===== src/rtl/blk_pkg.sv =====
// -----------------------------------------------------------------------------
// blk_pkg
// Shared definitions for the block-geometry timing generator:
//   - default block grid (HBLKS_DEF x VBLKS_DEF blocks of HP_DEF x VP_DEF px)
//   - RGB pixel width
//   - timing FSM state encoding
//   - cnt_w(): counter width helper that never returns zero
// -----------------------------------------------------------------------------
package blk_pkg;

  localparam int unsigned HBLKS_DEF = 10;
  localparam int unsigned VBLKS_DEF = 10;
  localparam int unsigned HP_DEF    = 30;
  localparam int unsigned VP_DEF    = 30;
  localparam int unsigned PIX_W     = 24;  // {R[23:16], G[15:8], B[7:0]}

  typedef enum logic {
    WAIT_VS = 1'b0,  // no frame start seen yet: video is passed through, not framed
    ACTIVE  = 1'b1   // inside a frame: counters run, strobes are generated
  } state_e;

  // Width of a counter that spans 0..n-1; a modulus of 1 still needs one bit.
  function automatic int unsigned cnt_w(input int unsigned n);
    return (n > 1) ? $clog2(n) : 1;
  endfunction

endpackage


===== src/rtl/blk_mod_cnt.sv =====
// -----------------------------------------------------------------------------
// blk_mod_cnt
// Modulo-N up counter with synchronous clear and a combinational wrap pulse.
// Clear has priority over enable.
//
// Ports:
//   clk_i   in   clock
//   rst_i   in   synchronous active-high reset
//   clr_i   in   synchronous clear to 0
//   en_i    in   count enable
//   cnt_o   out  current count, 0..N-1
//   wrap_o  out  high when enabled at N-1 (the count returns to 0 next cycle)
// -----------------------------------------------------------------------------
module blk_mod_cnt #(
  parameter int unsigned N = 2,
  parameter int unsigned W = (N > 1) ? $clog2(N) : 1
) (
  input  logic         clk_i,
  input  logic         rst_i,
  input  logic         clr_i,
  input  logic         en_i,
  output logic [W-1:0] cnt_o,
  output logic         wrap_o
);

  assign wrap_o = en_i && (cnt_o == W'(N - 1));

  // NOTE: reset is synchronous here, so it lives inside the clocked branch and
  // is not in the sensitivity list; sequential state is written with <= only.
  always_ff @(posedge clk_i) begin
    if (rst_i || clr_i) begin
      cnt_o <= '0;
    end else if (en_i) begin
      cnt_o <= wrap_o ? '0 : cnt_o + W'(1);
    end
  end

endmodule


===== src/rtl/blk_timing.sv =====
// -----------------------------------------------------------------------------
// blk_timing
// Block-geometry timing generator feeding the per-block luminance buffer.
// Turns raw vs/de/pixel video into block coordinates, per-block horizontal save
// strobes and per-block-row vertical save strobes, with every output registered
// exactly one cycle after its input. Frames whose geometry disagrees with the
// configured HBLKS x VBLKS grid of HP x VP pixel blocks raise a sticky error.
//
// Ports:
//   clk_i       in   pixel clock
//   rst_i       in   synchronous active-high reset
//   vs_i        in   vertical sync, rising edge starts a frame
//   de_i        in   data enable, one active pixel per cycle
//   wd_i        in   24-bit RGB pixel
//   ht_o        out  horizontal block index of the current de_o pixel
//   vt_o        out  vertical block index of the current de_o pixel
//   h_save_o    out  pulse with the last pixel of each horizontal block
//   v_save_o    out  pulse once per completed block row, after its last pixel
//   de_o        out  de_i delayed one cycle, held low until a frame starts
//   vs_o        out  vs_i delayed one cycle
//   wd_o        out  wd_i delayed one cycle
//   meas_w_o    out  (BLK_TIMING_STATS_EN) previous frame's longest line, pixels
//   meas_h_o    out  (BLK_TIMING_STATS_EN) previous frame's de line count
//   geom_err_o  out  sticky geometry error for the current frame
//
// Build option: define BLK_TIMING_STATS_EN to add the meas_w_o/meas_h_o frame
// measurement outputs.
// -----------------------------------------------------------------------------
module blk_timing
  import blk_pkg::*;
#(
  parameter int unsigned HBLKS = HBLKS_DEF,
  parameter int unsigned VBLKS = VBLKS_DEF,
  parameter int unsigned HP    = HP_DEF,
  parameter int unsigned VP    = VP_DEF
) (
  input  logic                     clk_i,
  input  logic                     rst_i,
  input  logic                     vs_i,
  input  logic                     de_i,
  input  logic [PIX_W-1:0]         wd_i,
  output logic [$clog2(HBLKS)-1:0] ht_o,
  output logic [$clog2(VBLKS)-1:0] vt_o,
  output logic                     h_save_o,
  output logic                     v_save_o,
  output logic                     de_o,
  output logic                     vs_o,
  output logic [PIX_W-1:0]         wd_o,
`ifdef BLK_TIMING_STATS_EN
  output logic [15:0]              meas_w_o,
  output logic [15:0]              meas_h_o,
`endif
  output logic                     geom_err_o
);

  localparam int unsigned HW = $clog2(HBLKS);
  localparam int unsigned VW = $clog2(VBLKS);
  localparam int unsigned PW = cnt_w(HP);
  localparam int unsigned LW = cnt_w(VP);

  state_e state_q, state_d;

  logic vs_rise;       // frame start; vs_o doubles as the previous vs_i sample
  logic pix_en;        // an accepted active pixel this cycle
  logic line_end;      // first blank cycle after an accepted line
  logic line_done_q;   // the full HBLKS*HP pixels of this line have been seen
  logic frame_done_q;  // the full VBLKS*VP lines of this frame have been seen

  logic [PW-1:0] px_cnt;
  logic [HW-1:0] ht_cnt;
  logic [LW-1:0] ln_cnt;
  logic [VW-1:0] vt_cnt;
  logic          px_wrap, ht_wrap, ln_wrap, vt_wrap;

  assign vs_rise = vs_i && !vs_o;

  // NOTE: every signal assigned in always_comb gets a default first, so no
  // path can leave it unassigned and infer a latch.
  always_comb begin
    state_d  = state_q;
    pix_en   = 1'b0;
    line_end = 1'b0;
    if (vs_rise) begin
      state_d = ACTIVE;
    end else if (state_q == ACTIVE) begin
      pix_en   = de_i;
      // de_o is the accepted de of the previous cycle, so this fires only for
      // lines that were actually counted in this frame.
      line_end = de_o && !de_i;
    end
  end

  // Pixel within block; stops once the line has its full width so overflow
  // pixels produce no h_save_o.
  blk_mod_cnt #(.N(HP), .W(PW)) u_px_cnt (
    .clk_i (clk_i),
    .rst_i (rst_i),
    .clr_i (vs_rise || line_end),
    .en_i  (pix_en && !line_done_q),
    .cnt_o (px_cnt),
    .wrap_o(px_wrap)
  );

  // Horizontal block within line.
  blk_mod_cnt #(.N(HBLKS), .W(HW)) u_ht_cnt (
    .clk_i (clk_i),
    .rst_i (rst_i),
    .clr_i (vs_rise || line_end),
    .en_i  (px_wrap),
    .cnt_o (ht_cnt),
    .wrap_o(ht_wrap)
  );

  // Line within block row; stops once the frame has its full height so extra
  // lines produce no v_save_o.
  blk_mod_cnt #(.N(VP), .W(LW)) u_ln_cnt (
    .clk_i (clk_i),
    .rst_i (rst_i),
    .clr_i (vs_rise),
    .en_i  (line_end && !frame_done_q),
    .cnt_o (ln_cnt),
    .wrap_o(ln_wrap)
  );

  // Block row within frame.
  blk_mod_cnt #(.N(VBLKS), .W(VW)) u_vt_cnt (
    .clk_i (clk_i),
    .rst_i (rst_i),
    .clr_i (vs_rise),
    .en_i  (ln_wrap),
    .cnt_o (vt_cnt),
    .wrap_o(vt_wrap)
  );

  always_ff @(posedge clk_i) begin
    if (rst_i) begin
      // NOTE: the pixel data path is reset as well because every output,
      // wd_o included, must read 0 straight out of reset.
      state_q      <= WAIT_VS;
      vs_o         <= 1'b0;
      wd_o         <= '0;
      de_o         <= 1'b0;
      h_save_o     <= 1'b0;
      v_save_o     <= 1'b0;
      ht_o         <= '0;
      vt_o         <= '0;
      line_done_q  <= 1'b0;
      frame_done_q <= 1'b0;
      geom_err_o   <= 1'b0;
    end else begin
      state_q  <= state_d;
      vs_o     <= vs_i;
      wd_o     <= wd_i;
      de_o     <= pix_en;
      h_save_o <= px_wrap;
      // ln_wrap is only ever raised on a blank cycle, so v_save_o cannot
      // coincide with h_save_o and lands right after the line's last pixel.
      v_save_o <= ln_wrap;
      ht_o     <= line_done_q  ? HW'(HBLKS - 1) : ht_cnt;
      vt_o     <= frame_done_q ? VW'(VBLKS - 1) : vt_cnt;

      if (vs_rise || line_end) begin
        line_done_q <= 1'b0;
      end else if (ht_wrap) begin
        line_done_q <= 1'b1;
      end

      if (vs_rise) begin
        frame_done_q <= 1'b0;
      end else if (vt_wrap) begin
        frame_done_q <= 1'b1;
      end

      // Short line, pixel past the grid width, or line past the grid height.
      if (vs_rise) begin
        geom_err_o <= 1'b0;
      end else if ((line_end && !line_done_q) ||
                   (pix_en && (line_done_q || frame_done_q))) begin
        geom_err_o <= 1'b1;
      end
    end
  end

`ifdef BLK_TIMING_STATS_EN
  // Raw frame measurements, independent of the configured grid and FSM state.
  logic        de_raw_q;
  logic [15:0] len_q;    // pixels so far in the current line
  logic [15:0] max_q;    // longest completed line this frame
  logic [15:0] lines_q;  // completed de lines this frame
  logic        raw_end;

  assign raw_end = de_raw_q && !de_i;

  always_ff @(posedge clk_i) begin
    if (rst_i) begin
      de_raw_q <= 1'b0;
      len_q    <= '0;
      max_q    <= '0;
      lines_q  <= '0;
      meas_w_o <= '0;
      meas_h_o <= '0;
    end else begin
      de_raw_q <= de_i;
      len_q    <= de_i ? len_q + 16'd1 : '0;
      if (vs_rise) begin
        meas_w_o <= max_q;
        meas_h_o <= lines_q;
        max_q    <= '0;
        lines_q  <= '0;
      end else if (raw_end) begin
        if (len_q > max_q) begin
          max_q <= len_q;
        end
        lines_q <= lines_q + 16'd1;
      end
    end
  end
`endif

endmodule


===== config.mk =====
export PLATFORM = ihp-sg13g2
export DESIGN_NAME = blk_timing
export DESIGN_NICKNAME = d
export VERILOG_FILES = /design/src/rtl/blk_pkg.sv /design/src/rtl/blk_mod_cnt.sv /design/src/rtl/blk_timing.sv
export SDC_FILE = /design/constraint.sdc
export NUM_CORES = 1
export LEC_CHECK = 0
export ABC_AREA = 0
export BUFFER_PORTS_ARGS = -buffer_cell sg13g2_buf_2
export CAP_MARGIN = 30
export CORE_MARGIN = 30
export CORE_UTILIZATION = 23
export CTS_CLUSTER_SIZE = 7
export DETAILED_ROUTE_END_ITERATION = 10
export SLEW_MARGIN = 25
export SYNTH_ARGS = -nofsm -noshare
export SYNTH_HDL_FRONTEND = slang
export SYNTH_SLANG_ARGS = --single-unit

===== constraint.sdc =====
create_clock -name clk_i -period 2.1 [get_ports clk_i]
set_clock_uncertainty 0.1 [all_clocks]
set_input_delay 0.21 -clock clk_i [delete_from_list [all_inputs] [get_ports clk_i]]
set_output_delay 0.21 -clock clk_i [all_outputs]
set_load 0.03 [all_outputs]

* Yosys cells after proc, flatten, opt, wreduce, memory -nomap -nowiden
Index checks and enable logic that the tools add are counted.
Storage, ports and cells: register bits 58, output and inout port bits 37
Operators by class: $add $sub $neg 4, eq/ne operators 4, muxes and demuxes 10, reduce and logical (&&, ||, !) cells 23
Operators with widths (count):
- 4-bit two-way mux | 4
- 5-bit by 1-bit adder with 5-bit output (second input constant) | 2
- 5-bit == test (second input constant) | 2
- 1-bit logical AND | 10
- 5-bit two-way mux | 2
- 4-bit by 1-bit adder with 4-bit output (second input constant) | 2
- 4-bit == test (second input constant) | 2
- 2-bit OR reduction | 4
- 1-bit logical OR | 5
- 1-bit logical NOT | 4
- 1-bit two-way mux | 4

* Longest topological paths before layout
Gate-level depths: netlist (run 1).
depth after elaboration 8, gate-level depth with buffers 5, mapped depth without buffers 5

* Cells and area by module
From an unflattened synthesis (run 1), not the netlist that was laid out.
Unflattened totals: cell total of the unflattened synthesis 216, area, all modules 4312.8 um^2
By module, submodules not included:
- blk_timing | instances 1, cells each 108, area each 2567.4 um^2, sequential area each 1959.6 um^2
- blk_mod_cnt at u_ln_cnt ... | instances 2, cells each 31, area each 486.3 um^2, sequential area each 244.9 um^2
- blk_mod_cnt at u_ht_cnt ... | instances 2, cells each 23, area each 386.4 um^2, sequential area each 196.0 um^2

* Worst setup path after synthesis (run 1)
OpenSTA, ideal clock, no wires.
path kind register to register, start register de_o, end register frame_done_q, setup time 0.125 ns, arrival time 1.098 ns, data required time 1.875 ns, setup slack 0.777 ns, stages on the path, launching flop included 6, path buffers 0, clock period less this slack 1.323 ns, path through dfrbpq_1 nand3b_1 nor4_2 nand3_1 or4_1 a21oi_2
Between the ends: longest elaborated chain between the ends 6
Ends and longest elaborated chain:
- from (decl) | RTL line blk_timing.sv:46 | output logic de_o,
- from (signal assigned) | RTL line blk_timing.sv:154 | de_o <= pix_en;
- 1-bit logical AND | RTL line blk_timing.sv:89 | line_end = de_o && !de_i;
- 1-bit two-way mux | RTL line blk_timing.sv:85 | end else if (state_q == ACTIVE) begin
- 1-bit two-way mux | RTL line blk_timing.sv:83 | if (vs_rise) begin
- 1-bit logical AND | RTL line blk_timing.sv:120 | .en_i (line_end && !frame_done_q),
- 1-bit logical AND (2 in series) | RTL line blk_mod_cnt.sv:26 | assign wrap_o = en_i && (cnt_o == W'(N - 1));
- to (signal assigned) | RTL line blk_timing.sv:148 | frame_done_q <= 1'b0;
- to (signal assigned) | RTL line blk_timing.sv:169 | frame_done_q <= 1'b0;
- to (signal assigned) | RTL line blk_timing.sv:171 | frame_done_q <= 1'b1;
- to (decl) | RTL line blk_timing.sv:67 | logic frame_done_q;
Every way passes these cells. A chain may end at the register's enable or synchronous reset.

* Final worst setup path (run 1)
start input port vs_i, end register frame_done_q
Between the ends: longest elaborated chain between the ends 5, elaborated cells between the ends (all ways) 6, classes of those cells mux (1); reduce/logical (5)
Ends and longest elaborated chain:
- from (decl) | RTL line blk_timing.sv:39 | input logic vs_i,
- 1-bit logical AND * | RTL line blk_timing.sv:75 | assign vs_rise = vs_i && !vs_o;
- 1-bit two-way mux | RTL line blk_timing.sv:83
- 1-bit logical AND | RTL line blk_timing.sv:120
- 1-bit logical AND (2 in series) | RTL line blk_mod_cnt.sv:26
Mark *: on every way between the ends. The rest lies on a longest branch, timed or not.

==> results of run 1 <==
per-layer routing:
layer	vias to the layer above	wire length (um)	global-route usage (%)
Metal5	-	0	0
Metal4	0	35	0
Metal3	6	3920	5.19
Metal2	797	5040	8.24
Metal1	1013	-	-
final timing paths:
check                            to  slack (ns)
setup / recovery       frame_done_q        0.57
hold / removal                 de_o        0.03
setup reg to reg       frame_done_q        0.71
hold reg to reg   u_vt_cnt.cnt_o[3]        0.21
layout make-up:
cell class	count	area [um2]	area share [%]
flip-flops and latches	58	2840	46.3
multi-input cells	131	1300	21.2
repair buffers	100	1090	17.7
tie cells	58	421	6.87
clock buffers	17	392	6.39
inverters	11	59.9	0.977
clock inverters	6	32.7	0.533
state kept, by name, indices dropped and copies added (netlist names):
register	cells
line_done_q	1
v_save_o	1
u_ln_cnt.cnt_o	5
ht_o	4
geom_err_o	1
u_vt_cnt.cnt_o	4
state_q	1
frame_done_q	1
h_save_o	1
de_o	1
vs_o	1
vt_o	4
u_px_cnt.cnt_o	5
u_ht_cnt.cnt_o	4
wd_o	24
worst max-delay path, cell delays in order:
cell	delay, ns
sg13g2_dlygate4sd3_1	0.38
sg13g2_buf_2	0.09
sg13g2_nor2b_1	0.15
sg13g2_nor4_2	0.32
sg13g2_nand3_1	0.21
sg13g2_or4_1	0.21
sg13g2_a21oi_2	0.07
through the flow:
step / std cells / util, % / setup slack, ns
finish: 381 / 34.2 / 0.565
global route: 381 / 34.2 / 0.466
CTS: 381 / 34.2 / 0.580
detailed placement: 331 / 29.4 / 0.625
global placement: 331 / 29.4 / 0.674
floorplan: 265 / - / 0.777
cells in the final DEF, fill, tap and decap left out, types with 5 or more instances in the layout:
| cell type | instances |
|---|---|
| sg13g2_o21ai_1 | 5 |
| sg13g2_nand2_1 | 9 |
| sg13g2_dfrbpq_1 | 58 |
| sg13g2_nor2b_1 | 35 |
| sg13g2_nor3_1 | 6 |
| sg13g2_nor2_1 | 20 |
| sg13g2_a21oi_1 | 12 |
| sg13g2_and2_1 | 6 |
| sg13g2_buf_8 | 16 |
| sg13g2_buf_2 | 64 |
| sg13g2_inv_1 | 17 |
| sg13g2_buf_1 | 9 |
| sg13g2_tiehi | 58 |
| sg13g2_xnor2_1 | 5 |
| sg13g2_nand3_1 | 5 |
| sg13g2_dlygate4sd3_1 | 27 |
cells by family (layout without fill, tap and decap cells):
group	after synthesis	after routing	share of synthesized area (%)
compound gates	21	21	4.86
xor+xnor	8	8	2.73
buf+inv	18	134	2.60
flops	58	58	66.8
mux	3	3	1.28
other cells	1	58	0.171
simple gates	99	99	21.6
power by group:
part / internal, uW / switching [uW] / total [uW]
Sequential: 1520 / 5.47 / 1530
Clock: 581 / 318 / 900
Combinational: 67.5 / 71.1 / 139
==> reports/summary.txt, run 1 <==
kind of path behind the tightest hold check: in2reg
sort of element at the end of the critical path: flop
row cnt: 35
cell count after synthesis: 208
Max H-tree Level: 4
smallest hold slack: 0.0334 ns
Port-buffer cells: 64
Die Y: 196 um
Finished Cell Area: 0.00613 mm2
Area Growth Syn to Fin: 44.0%
layout cell share with drive strength beyond 1: 22.3%
Starting DRT DRC Count: 55
RePlAce Congestion: 0.552
Clock Sinks: 58
number of nets in the final layout: 405
Commonest cells post-synth: 58 x sg13g2_dfrbpq_1, 35 x sg13g2_nor2b_1, 20 x sg13g2_nor2_1
Final setup viols: 0
status: complete, but fails checks
number of resized instances in the post-cts repair step: 0
Synth area leader: sg13g2_dfrbpq_1
cell area after placement: 0.00527 mm2
RSZ-0062 raised after global routing: false
cts bufs inserted: 17
cell depth of the worst flop-to-flop path: 5
CP Data Required Time: 2.20 ns
leading cell types by total area after synthesis: sg13g2_dfrbpq_1 67%, sg13g2_nor2b_1 7.5%, sg13g2_nor2_1 3.4%
Worst Hold Path Cells: 3
largest net degree at the start of global routing: 17
global-route wire length before repair: 13400 um
final period demand of the worst path: 1.53 ns
total negative slack: 0 ns
leftover overflow at the end of global routing: 0
leading register cell type out of synthesis: sg13g2_dfrbpq_1
overall die area: 0.0384 mm2
Avg Inst Size Synth: 20.5 um2
total length of routed wires: 9000 um
die extent in x: 196 um
maximum resistive drop on vdd: 4.25 mV
Yosys cell types: 27
achievable clock frequency: 651 MHz
First-pass DRT Iterations: 4
highest net fanout along the worst path: 8
maximum clock path buffer count: 2
vias: 1816
antenna violations before repair: 0
max-cap viol count: 0
Data arrival, critical path: 1.64 ns
Rel. slew slack: 86.7%
sequential fraction of the synthesis area: 66.8%
post-route fraction of the period consumed by the critical path: 73.1%
Critical Path Start: vs_i
crit start category: input port
final number of max-transition violations: 0
I/O pin count: 65
Ant. Diodes: 0
violations in the final reports: fanout limit
remaining design rule violation count: 0
number of fill cells: 1159
crit path kind: in2reg
post-synthesis instance area: 0.00426 mm2
Pleak: 0.770 uW
number of global-route vias before repair: 1872
worst r2r src: state_q
initial cell density of the core: 23.8%
fraction of synthesized cell area taken by the top area cell type: 66.8%
number of max-fanout violations in the final report: 1
detail-routed net length per standard cell: 23.6 um
per-cell via count in the routed design: 4.77
overall routing resource usage: 3.28%
Clock Tree Root: sg13g2_buf_4
insertion delay of the later-clocked pin in the worst-skew pair: 0.33 ns
worst slew pin tran: 0.333 ns
area inside the core boundary: 0.0179 mm2
most numerous cell in the Yosys netlist: sg13g2_dfrbpq_1
count of synthesis-stage warnings from yosys: 1
number of hold violations in the final report: 0
CTS tree: built
count of nets left with antenna violations after detail routing: 0
Worst-path clk slew: 0.03 ns
number of synthesized register bits: 58
Taps Inserted: 0
DP HPWL: 6660 um
total power: 2560 uW
hold path startpoint: de_i
total power divided by cell area: 418 mW/mm2
number of hold buffers added after cts: 27
number of post-CTS setup repair buffers: 0
(Power assumes the default switching activity.)
==> inputs of run 2 (changes only) <==
- clock period: 2.1 -> 1.4 ns (I/O delays scaled with it)
==> reports/summary.txt, run 2 (same netlist as run 1, synthesis figures left out) <==
status: complete, but fails checks
violations in the final reports: fanout limit
insertion delay of the later-clocked pin in the worst-skew pair: 0.33 ns
Metal4 routing resource usage after global routing: 0%
RSZ-0062 raised after global routing: true
Final setup viols: 0
total power divided by cell area: 617 mW/mm2
area inside the core boundary: 0.0179 mm2
worst slew pin tran: 0.308 ns
initial cell density of the core: 23.8%
Metal2 demand-to-capacity share in global routing: 8.27%
detail-routed net length per standard cell: 23.1 um
Die Y: 196 um
worst r2r src: state_q
most heavily used metal layer in global routing: Metal2
Clock Sinks: 58
vias: 1879
First-pass DRT Iterations: 4
Finished Cell Area: 0.00622 mm2
overall routing resource usage: 3.32%
count of nets left with antenna violations after detail routing: 0
crit path kind: in2reg
Worst Hold Path Cells: 2
Pleak: 0.769 uW
number of global-route vias before repair: 1954
final number of max-transition violations: 0
post-route fraction of the period consumed by the critical path: 94.7%
Metal3 capacity usage during global routing: 5.33%
registers with the most flip-flops: wd_o x24, u_ln_cnt.cnt_o x5, u_px_cnt.cnt_o x5
Rel. slew slack: 87.7%
capture instance of the worst register-to-register path: u_ht_cnt.cnt_o[2]
RePlAce Congestion: 0.554
number of nets in the final layout: 414
Area Growth Syn to Fin: 46.2%
die extent in x: 196 um
Hold EP: u_vt_cnt.cnt_o[3]
number of max-fanout violations in the final report: 1
hold path startpoint: u_vt_cnt.cnt_o[3]
leading cell type in the layout, fill and taps excluded: sg13g2_buf_2
Port-buffer cells: 64
antenna violations before repair: 0
CTS tree: built
Ant. Diodes: 0
remaining design rule violation count: 0
leftover overflow at the end of global routing: 0
smallest setup slack after layout: 0.0735 ns
register with the most flip-flops: wd_o
sort of element at the end of the critical path: flop
worst slack, placed: 0.139 ns
highest net fanout along the worst path: 6
overall die area: 0.0384 mm2
cell depth of the worst flop-to-flop path: 5
Max H-tree Level: 4
Taps Inserted: 0
Clock Tree Root: sg13g2_buf_4
slack of the worst reg-to-reg path: 0.14 ns
I/O pin count: 65
row cnt: 35
total power: 3840 uW
cts bufs inserted: 17
Worst-path clk slew: 0.03 ns
flip-flop count of the largest register after layout: 24
highest-count cells in the layout ignoring fill and taps: 65 x sg13g2_buf_2, 58 x sg13g2_dfrbpq_1, 58 x sg13g2_tiehi
largest net degree at the start of global routing: 17
crit start category: input port
layout cell share with drive strength beyond 1: 22.3%
maximum resistive drop on vdd: 6.13 mV
maximum clock path buffer count: 2
number of hold violations in the final report: 0
CP Data Required Time: 1.51 ns
Starting DRT DRC Count: 72
per-cell via count in the routed design: 4.82
final period demand of the worst path: 1.33 ns
achievable clock frequency: 754 MHz
DP HPWL: 6920 um
cell area after placement: 0.00530 mm2
Data arrival, critical path: 1.43 ns
total length of routed wires: 9000 um
max-cap viol count: 0
global-route wire length before repair: 13700 um
kind of path behind the tightest hold check: reg2reg
[run 2: changes by cell type in the layout (fill, tap and decap cells not counted), sizes merged]
cell         previous run  this run
dlygate4sd3            27        29
buf                    90        97
[run 2: worst max-delay path by stage]
stage          from                 to  slack, ns
2_1_floorplan  de_o       frame_done_q       0.08
3_3_place_gp   vs_i        line_done_q       0.19
3_5_place_dp   vs_i  u_ln_cnt.cnt_o[2]       0.14
4_1_cts        vs_i  u_ln_cnt.cnt_o[2]       0.07
5_1_grt        de_i       frame_done_q     -0.003
6_report       vs_i  u_ht_cnt.cnt_o[2]       0.07
[run 2: area by class of cell]
cell class                 instances  area (um2)
clock buffer                      17         392
clock inverter                     6        32.7
fill                            1127       11700
inverter                          11        59.9
multi-input combinational        131        1300
sequential                        58        2840
tie                               58         421
timing repair buffer             109        1170
[run 2: per-stage QoR]
step | util [%] | instances | hold slack [ns] | setup TNS (ns)
detailed placement | 29.6 | 336 | 0.197 | 0
finish | 34.7 | 390 | 0.211 | 0
global route | 34.7 | 390 | 0.210 | -0.00272
global placement | 29.6 | 336 | 0.193 | 0
CTS | 34.6 | 388 | 0.215 | 0
floorplan | - | 265 | 0.130 | 0
[run 2: per-layer routing]
metal,wire length (um),up-vias
Metal2,4880,820
Metal4,125,3
Metal5,8,-
Metal1,-,1037
Metal3,3990,19
[run 2: repair_timing]
action,in CTS,in global routing
hold endpoints to repair,29,0
resized for setup,0,1
setup endpoints to repair,0,3
hold buffers,29,0
setup buffers,0,2
[run 2: critical path, stage by stage]
cell	delay [ns]
sg13g2_dlygate4sd3_1	0.38
sg13g2_buf_2	0.09
sg13g2_nor2b_1	0.13
sg13g2_nor4_2	0.31
sg13g2_nand4_1	0.19
sg13g2_xor2_1	0.13
sg13g2_nor2_1	0.06
[run 2: report_power, final]
part / switching (uW) / internal, uW / total [uW]
Combinational: 107 / 104 / 211
Sequential: 7.70 / 2280 / 2290
Clock: 469 / 871 / 1340
==> inputs of run 3 (changes only) <==
- PLACE_DENSITY: unset -> 0.5
==> reports/summary.txt, run 3 (same netlist as run 1, synthesis figures left out) <==
maximum resistive drop on vdd: 3.40 mV
First-pass DRT Iterations: 4
final period demand of the worst path: 1.30 ns
maximum clock path buffer count: 2
initial cell density of the core: 23.8%
I/O pin count: 65
CP Data Required Time: 1.51 ns
Rel. slew slack: 87.1%
Worst-path clk slew: 0.03 ns
storage element area: 0.00284 mm2
Port-buffer cells: 64
crit path kind: in2reg
remaining design rule violation count: 0
row cnt: 35
Taps Inserted: 0
detail-routed net length per standard cell: 22.6 um
worst slack, placed: 0.138 ns
smallest setup slack after layout: 0.101 ns
leftover overflow at the end of global routing: 0
DP HPWL: 6720 um
final number of max-transition violations: 0
Pleak: 0.761 uW
number of max-fanout violations in the final report: 1
Clock Tree Root: sg13g2_buf_4
max-cap viol count: 0
Clock Sinks: 58
smallest hold slack: 0.0261 ns
number of fill cells: 1172
count of nets left with antenna violations after detail routing: 0
vias: 1819
area inside the core boundary: 0.0179 mm2
leading cell type in the layout, fill and taps excluded: sg13g2_buf_2
insertion delay of the later-clocked pin in the worst-skew pair: 0.33 ns
total length of routed wires: 8870 um
core occupancy in the finished layout: 34.9%
antenna violations before repair: 0
die extent in x: 196 um
Starting DRT DRC Count: 77
overall die area: 0.0384 mm2
violations in the final reports: fanout limit
CTS tree: built
flip-flop count of the largest register after layout: 24
registers with the most flip-flops: wd_o x24, u_ln_cnt.cnt_o x5, u_px_cnt.cnt_o x5
number of resized instances in the post-cts repair step: 0
sort of element at the end of the critical path: flop
register with the most flip-flops: wd_o
number of hold buffers added after cts: 30
highest net fanout along the worst path: 8
number of global-route vias before repair: 1987
total power divided by cell area: 617 mW/mm2
layout cell share with drive strength beyond 1: 22.2%
per-cell via count in the routed design: 4.64
highest-count cells in the layout ignoring fill and taps: 65 x sg13g2_buf_2, 58 x sg13g2_dfrbpq_1, 58 x sg13g2_tiehi
achievable clock frequency: 770 MHz
total power: 3860 uW
Ant. Diodes: 0
status: complete, but fails checks
number of post-CTS setup repair buffers: 0
number of nets in the final layout: 416
Data arrival, critical path: 1.41 ns
slack of the worst reg-to-reg path: 0.18 ns
total negative slack: 0 ns
number of hold violations in the final report: 0
crit start category: input port
largest net degree at the start of global routing: 17
worst slew pin tran: 0.323 ns
Max H-tree Level: 4
RePlAce Congestion: 0.540
cts bufs inserted: 17
Final setup viols: 0
kind of path behind the tightest hold check: in2reg
overall routing resource usage: 3.23%
Die Y: 196 um
global-route wire length before repair: 13400 um
post-route fraction of the period consumed by the critical path: 92.8%
area of the multi-input gates: 0.00130 mm2
Area Growth Syn to Fin: 46.8%
RSZ-0062 raised after global routing: false
-- run 3: changes by cell type in the layout (fill, tap and decap cells not counted) --
cell,before,now
sg13g2_a21oi_1,11,12
sg13g2_a21oi_2,2,1
sg13g2_buf_4,1,2
sg13g2_dlygate4sd3_1,29,30
-- run 3: stage by stage --
step	area, um2	instances
6_report	6250	392
3_3_place_gp	5330	339
5_1_grt	6250	392
2_1_floorplan	4670	265
4_1_cts	6250	392
3_5_place_dp	5330	339
-- run 3: final cells by class --
type | instances | share of cell area, %
Inverter | 11 | 0.958
Tie cell | 58 | 6.74
Multi-Input combinational cell | 131 | 20.8
Sequential cell | 58 | 45.5
Clock inverter | 6 | 0.523
Timing Repair Buffer | 111 | 19.3
Clock buffer | 17 | 6.27
-- run 3: where the power goes --
part	internal [uW]	switching [uW]
registers	2280	7.17
clock network	871	482
logic	107	107
total	3260	596
-- run 3: path summary, 6_finish.rpt --
kind / start / depth (start not counted) / end
setup / recovery: de_i / 8 / frame_done_q
hold / removal: rst_i / 3 / wd_o[12]
setup reg to reg: de_o / 6 / frame_done_q
hold reg to reg: state_q / 2 / state_q
-- run 3: per-layer routing --
metal,GRT usage (%),routed length [um],up-vias
Metal1,-,-,1040
Metal3,5.36,4040,14
Metal5,0,0,-
Metal4,0,51,0
Metal2,7.83,4770,765
-- run 3: worst max-delay path: stages --
cell,delay (ns)
sg13g2_dlygate4sd3_1,0.37
sg13g2_buf_2,0.08
sg13g2_nand3b_1,0.16
sg13g2_nor4_2,0.12
sg13g2_buf_4,0.15
sg13g2_nand3_1,0.12
sg13g2_or4_1,0.19
sg13g2_a21oi_2,0.07
